### src/rtl/fft_mem_sched.sv
// fft_mem_sched: sequencing controller for the dual-port sample RAM of the real-FFT core.
// One in-place radix-2 DIT transform per Start: LOAD writes samples in bit-reversed order,
// COMPUTE walks LOG2N stages of butterflies (read, Bf_Go, wait BF_LAT, write-back), UNLOAD
// streams results in natural order. Only RAM control and datapath mux selects are driven.
//
// Ports:
//   Clk, Rst            clock, synchronous active-high reset
//   Start               begin a transform (taken only while idle)
//   In_Valid / In_Ready input sample handshake during LOAD
//   Out_Valid, Out_Idx  RAM port A holds result sample Out_Idx
//   Mode                datapath mux select (0 idle, 1 load, 2 compute, 3 unload)
//   Bf_Go, Tw_Idx       butterfly operands valid this cycle, twiddle index
//   Stage               current butterfly stage
//   En, We_A, We_B      RAM enable and per-port write enables
//   Addr_A, Addr_B      RAM port addresses
//   Busy, Done          activity flag, one-cycle completion pulse
//
// Every output is a register, so each RAM action appears the cycle after the controller
// decides on it (e.g. a sample accepted in cycle t is written in cycle t+1).
module fft_mem_sched #(
  parameter int unsigned LOG2N  = 6,
  parameter int unsigned BF_LAT = 2
) (
  input  logic             Clk,
  input  logic             Rst,
  input  logic             Start,
  input  logic             In_Valid,
  output logic             In_Ready,
  output logic             Out_Valid,
  output logic [LOG2N-1:0] Out_Idx,
  output logic [1:0]       Mode,
  output logic             Bf_Go,
  output logic [LOG2N-2:0] Tw_Idx,
  output logic [2:0]       Stage,
  output logic             En,
  output logic             We_A,
  output logic             We_B,
  output logic [LOG2N-1:0] Addr_A,
  output logic [LOG2N-1:0] Addr_B,
  output logic             Busy,
  output logic             Done
);

  typedef enum logic [1:0] {StIdle, StLoad, StComp, StUnload} state_e;

  // Phase index of the write-back cycle inside one butterfly.
  localparam logic [4:0] PhLast = 5'(BF_LAT + 1);
  localparam logic [LOG2N-1:0] AOne = {{(LOG2N-1){1'b0}}, 1'b1};

  state_e             state_q, state_d;
  logic [LOG2N:0]     cnt_q, cnt_d;      // load/unload sample counter, MSB flags 2^LOG2N
  logic [LOG2N-2:0]   k_q, k_d;          // butterfly index within a stage
  logic [2:0]         s_q, s_d;          // stage
  logic [4:0]         ph_q, ph_d;        // cycle within the current butterfly

  logic               in_ready_q, in_ready_d;
  logic               out_valid_q, out_valid_d;
  logic [LOG2N-1:0]   out_idx_q, out_idx_d;
  logic [1:0]         mode_q, mode_d;
  logic               bf_go_q, bf_go_d;
  logic [LOG2N-2:0]   tw_q, tw_d;
  logic [2:0]         stage_q, stage_d;
  logic               en_q, en_d;
  logic               we_a_q, we_a_d;
  logic               we_b_q, we_b_d;
  logic [LOG2N-1:0]   addr_a_q, addr_a_d;
  logic [LOG2N-1:0]   addr_b_q, addr_b_d;
  logic               busy_q, busy_d;
  logic               done_q, done_d;

  logic [LOG2N-1:0]   rev;
  logic [LOG2N-1:0]   k_ext, h, pos, grp, bf_a, bf_b;
  logic [LOG2N-2:0]   tw;

  // Bit-reversed load address and butterfly addressing for (s_q, k_q).
  always_comb begin
    rev = '0;
    for (int unsigned i = 0; i < LOG2N; i++) begin
      rev[i] = cnt_q[LOG2N-1-i];
    end
    k_ext = {1'b0, k_q};
    h     = AOne << s_q;
    pos   = k_ext & (h - AOne);
    grp   = k_ext >> s_q;
    bf_a  = (grp << (s_q + 3'd1)) | pos;
    bf_b  = bf_a + h;
    // pos < 2^(LOG2N-1), so its top bit is always zero here.
    tw    = pos[LOG2N-2:0] << (3'(LOG2N - 1) - s_q);
  end

  always_comb begin
    state_d     = state_q;
    cnt_d       = cnt_q;
    k_d         = k_q;
    s_d         = s_q;
    ph_d        = ph_q;
    out_valid_d = 1'b0;
    out_idx_d   = '0;
    mode_d      = 2'd0;
    bf_go_d     = 1'b0;
    tw_d        = '0;
    stage_d     = '0;
    en_d        = 1'b0;
    we_a_d      = 1'b0;
    we_b_d      = 1'b0;
    addr_a_d    = '0;
    addr_b_d    = '0;
    done_d      = 1'b0;

    unique case (state_q)
      StIdle: begin
        // busy_q is still high on the Done cycle, which keeps Start ignored there.
        if (Start && !busy_q) begin
          state_d = StLoad;
          mode_d  = 2'd1;
        end
      end
      StLoad: begin
        mode_d = 2'd1;
        if (In_Valid) begin
          en_d     = 1'b1;
          we_a_d   = 1'b1;
          addr_a_d = rev;
          if (cnt_q[LOG2N-1:0] == '1) begin
            cnt_d   = '0;
            state_d = StComp;
          end else begin
            cnt_d = cnt_q + (LOG2N+1)'(1);
          end
        end
      end
      StComp: begin
        mode_d   = 2'd2;
        addr_a_d = bf_a;
        addr_b_d = bf_b;
        stage_d  = s_q;
        tw_d     = tw;
        bf_go_d  = (ph_q == 5'd1);
        if (ph_q == PhLast) begin
          en_d   = 1'b1;
          we_a_d = 1'b1;
          we_b_d = 1'b1;
          ph_d   = '0;
          if (k_q == '1) begin
            k_d = '0;
            if (s_q == 3'(LOG2N - 1)) begin
              s_d     = '0;
              state_d = StUnload;
            end else begin
              s_d = s_q + 3'd1;
            end
          end else begin
            k_d = k_q + (LOG2N-1)'(1);
          end
        end else begin
          en_d = (ph_q == '0);
          ph_d = ph_q + 5'd1;
        end
      end
      StUnload: begin
        mode_d = 2'd3;
        if (!cnt_q[LOG2N]) begin
          en_d     = 1'b1;
          addr_a_d = cnt_q[LOG2N-1:0];
          cnt_d    = cnt_q + (LOG2N+1)'(1);
        end else begin
          cnt_d   = '0;
          state_d = StIdle;
        end
        // A read issued this cycle shows up on port A next cycle.
        out_valid_d = en_q && (mode_q == 2'd3);
        out_idx_d   = out_valid_d ? addr_a_q : '0;
        done_d      = out_valid_d && (addr_a_q == '1);
      end
      default: state_d = StIdle;
    endcase

    in_ready_d = (state_d == StLoad);
    busy_d     = (state_d != StIdle) || done_d;
  end

  always_ff @(posedge Clk) begin
    if (Rst) begin
      state_q     <= StIdle;
      cnt_q       <= '0;
      k_q         <= '0;
      s_q         <= '0;
      ph_q        <= '0;
      in_ready_q  <= 1'b0;
      out_valid_q <= 1'b0;
      out_idx_q   <= '0;
      mode_q      <= 2'd0;
      bf_go_q     <= 1'b0;
      tw_q        <= '0;
      stage_q     <= '0;
      en_q        <= 1'b0;
      we_a_q      <= 1'b0;
      we_b_q      <= 1'b0;
      addr_a_q    <= '0;
      addr_b_q    <= '0;
      busy_q      <= 1'b0;
      done_q      <= 1'b0;
    end else begin
      state_q     <= state_d;
      cnt_q       <= cnt_d;
      k_q         <= k_d;
      s_q         <= s_d;
      ph_q        <= ph_d;
      in_ready_q  <= in_ready_d;
      out_valid_q <= out_valid_d;
      out_idx_q   <= out_idx_d;
      mode_q      <= mode_d;
      bf_go_q     <= bf_go_d;
      tw_q        <= tw_d;
      stage_q     <= stage_d;
      en_q        <= en_d;
      we_a_q      <= we_a_d;
      we_b_q      <= we_b_d;
      addr_a_q    <= addr_a_d;
      addr_b_q    <= addr_b_d;
      busy_q      <= busy_d;
      done_q      <= done_d;
    end
  end

  assign In_Ready  = in_ready_q;
  assign Out_Valid = out_valid_q;
  assign Out_Idx   = out_idx_q;
  assign Mode      = mode_q;
  assign Bf_Go     = bf_go_q;
  assign Tw_Idx    = tw_q;
  assign Stage     = stage_q;
  assign En        = en_q;
  assign We_A      = we_a_q;
  assign We_B      = we_b_q;
  assign Addr_A    = addr_a_q;
  assign Addr_B    = addr_b_q;
  assign Busy      = busy_q;
  assign Done      = done_q;

endmodule

### config.mk
export PLATFORM = asap7
export DESIGN_NAME = fft_mem_sched
export DESIGN_NICKNAME = d
export VERILOG_FILES = /design/src/rtl/fft_mem_sched.sv
export SDC_FILE = /design/constraint.sdc
export NUM_CORES = 1
export LEC_CHECK = 0
export BUFFER_PORTS_ARGS = -buffer_cell BUFx2_ASAP7_75t_R
export CORE_ASPECT_RATIO = 1.75
export CORE_MARGIN = 2
export CORE_UTILIZATION = 49
export CORNER = TC
export CTS_CLUSTER_SIZE = 20
export DETAILED_ROUTE_END_ITERATION = 6
export PLACE_DENSITY = 0.82
export SYNTH_ARGS = -nofsm -noshare
export SYNTH_HDL_FRONTEND = slang
export SYNTH_SLANG_ARGS = --single-unit
export TNS_END_PERCENT = 100
### constraint.sdc
# times in ps, capacitances in fF
create_clock -name Clk -period 605 [get_ports Clk]
set_input_delay 30.25 -clock Clk [delete_from_list [all_inputs] [get_ports Clk]]
set_output_delay 30.25 -clock Clk [all_outputs]
set_load 1 [all_outputs]
==> reports/results.txt <==
status -> finished clean
Mapped Area -> 37.8 um2
cts bufs inserted -> 9
sequential power share -> 0.475
Setup Viol. Count Final -> 0
Area Growth Syn to Fin -> 17.2%
first-pass GRT wire length -> 1.07 mm
Net Switching -> 0.0464 mW
Residual DRC -> 0
IO Pins -> 40
clock latency on the worst-skew pair -> 61 ps
Leak Pwr -> 41.5 nW
Die H -> 15.6 um
FF-to-FF End -> s_q[2]
Tcrit/Tclk final -> 0.548
DP HPWL -> 513 um
final hold violation count -> 0
antenna violation net count after detailed routing -> 0
routed len/inst -> 1.56 um
Post-DP Area -> 41.7 um2
Worst Setup SP -> state_q[0]
core area -> 74.1 um2
Cell variety after synth -> 31
commonest non-fill, non-tap cell in the layout -> DFFHQNx1
site row count -> 42
synthesis-stage register bit count -> 58
Least-Margin Pin Slew -> 141 ps
GP Congestion -> 0.498
CTS tree -> built
RSZ-0062 raised after global routing -> false
largest net degree at the start of global routing -> 19
vias -> 2476
Port Buf Inserts -> 39
Final Critical Period -> 332 ps
cts repair resizes -> 0
max_slew headroom -> 0.558
commonest cells after routing, fill and taps aside -> DFFHQNx1, INVx1, BUFx2, NAND2x1, AND2x2
CP Max Fanout -> 14
setup tns final -> 0 ps
clk sinks -> 58
reg2reg setup slack -> 273 ps
worst endpoint data arrival time -> 381 ps
die extent in x -> 10.6 um
Worst setup endpoint -> s_q[2]
Hold Path Class -> primary input to flop
DRT iter0 DRCs -> 53
final instance area -> 44.3 um2
Synth Net Count -> 303
Yosys warning count -> 1
Worst EP required -> 655 ps
Reg2Reg Launch Point -> state_q[0]
sw frac -> 0.190
clk root buf -> BUFx4
cells after synthesis -> 299
# diodes -> 0
GRT Overall Usage -> 0.0507
worst reg2reg path depth -> 5
Initial Util -> 0.510
final setup margin -> 273 ps
Max Fclk -> 3010 MHz
Worst-path clk slew -> 20 ps
worst-case clock buffer depth -> 2
global route overflow -> 0
Pwr per Cell Area -> 5500 mW/mm2
die area -> 166 um2
CP endpoint kind -> flop
final design utilization -> 0.597
max-cap viol count -> 0
number of H-tree levels -> 3
critical path launch point type -> flop
Peak VDD IR -> 2.00 mV
syn avg cell area -> 0.126 um2
combinational share of power -> 0.027
internal power -> 0.197 mW
clock share of power -> 0.498
Slew Viols, Final -> 0
worst hold start -> Start
DR vias/cell -> 5.87
layout net count -> 337
vias in the first global route -> 2361
Clock Skews -> 4.39 ps
share of layout cells above drive strength 1 -> 0.302
final WL -> 659 um
First-pass DRT Iterations -> 3
Crit Path Class -> flop to flop
post-place setup slack -> 271 ps
sequential share of the synthesized area -> 0.448
==> cell type report <==
class                      count  area, um2
clock buffer                  16       2.49
fill                         421       29.8
inverter                      57       2.54
multi-input combinational    167       17.0
sequential                    58       16.9
tap                           84       2.45
timing repair buffer          40       2.92
==> power by group through the flow <==
stage | Clock [mW] | Combinational (mW) | Sequential (mW)
2_1_floorplan | 0 | 0.00604 | 0.119
3_3_place_gp | 0 | 0.00640 | 0.120
3_5_place_dp | 0 | 0.00649 | 0.120
4_1_cts | 0.122 | 0.00665 | 0.116
5_1_grt | 0.126 | 0.00705 | 0.116
6_report | 0.121 | 0.00659 | 0.116
==> registers in the layout, indices dropped and copies added, names as in the netlist, 2 cells and up <==
register  flops
cnt_q         7
Addr_A        6
Addr_B        6
Out_Idx       6
Tw_Idx        5
k_q           5
ph_q          5
Stage         3
s_q           3
Mode          2
state_q       2
==> synth_stat cells <==
library cell / n / area [um2]
AND2x2: 18 / 1.57
AND3x1: 16 / 1.40
AND3x2: 1 / 0.102
AND4x1: 3 / 0.306
AO21x1: 16 / 1.40
AO22x1: 3 / 0.394
AO31x2: 1 / 0.233
AO32x1: 2 / 0.233
AOI21x1: 4 / 0.467
BUFx2: 15 / 1.09
BUFx4f: 1 / 0.117
BUFx6f: 1 / 0.146
DFFHQNx1: 58 / 16.9
INVx1: 55 / 2.41
INVx2: 1 / 0.0583
INVx3: 1 / 0.0729
NAND2x1: 19 / 1.66
NAND3x1: 2 / 0.321
NOR2x1: 16 / 1.40
OA211x2: 4 / 0.467
OA21x2: 9 / 0.919
OA222x2: 3 / 0.525
OAI21x1: 9 / 1.05
OAI22x1: 3 / 0.437
OR2x2: 2 / 0.175
OR3x1: 17 / 1.49
OR4x1: 9 / 0.919
OR5x1: 3 / 0.350
XNOR2x1: 1 / 0.175
XNOR2x2: 3 / 0.481
XOR2x2: 3 / 0.481
==> stage by stage <==
step           power, mW  instances  hold WS, ps
6_report           0.244        422         9.21
5_1_grt            0.249        422         5.95
4_1_cts            0.245        422         7.96
3_5_place_dp       0.127        405         58.4
3_3_place_gp       0.127        405         58.0
2_1_floorplan      0.125        299         50.7
==> what timing repair did <==
item                      4_1_cts  5_1_grt
hold buffers                    1        0
setup buffers                   0        0
hold endpoints to repair        1        0
==> worst min-delay path by stage <==
stage / end / slack (ps) / cells past startpoint
detailed placement: Out_Idx[0] / 58 / 1
finish: Mode[0] / 9 / 3
CTS: Mode[0] / 8 / 3
floorplan: k_q[4] / 51 / 2
global route: Mode[0] / 6 / 3
global placement: Out_Idx[0] / 58 / 1
==> per-layer routing <==
| layer | global-route usage | up-vias | wire length, um |
|---|---|---|---|
| M4 | 0.0206 | 23 | 56 |
| M6 | 0 | 0 | 0 |
| M2 | 0.0893 | 1295 | 224 |
| M1 | - | 1040 | - |
| M3 | 0.111 | 118 | 355 |
| M7 | 0 | - | 0 |
| M5 | 0.0247 | 0 | 24 |
==> cells by family (layout without fill, tap and decap cells) <==
kind of cell,count (synthesis),after routing,share of synthesized area
xor gates and xnor gates,7,7,0.0301
buffers and inverters,74,113,0.103
AOI/OAI and AO/OA,54,54,0.162
and+or+nand+nor,106,106,0.257
DFF,58,58,0.448
==> worst max-delay path, cell delays in order (launching register included) <==
cell and delay [ps]:
DFFHQNx1 98, INVx3 26, OR5x1 84, OR4x1 63, NAND2x1 17, OA211x2 31
(Power assumes the default switching activity.)
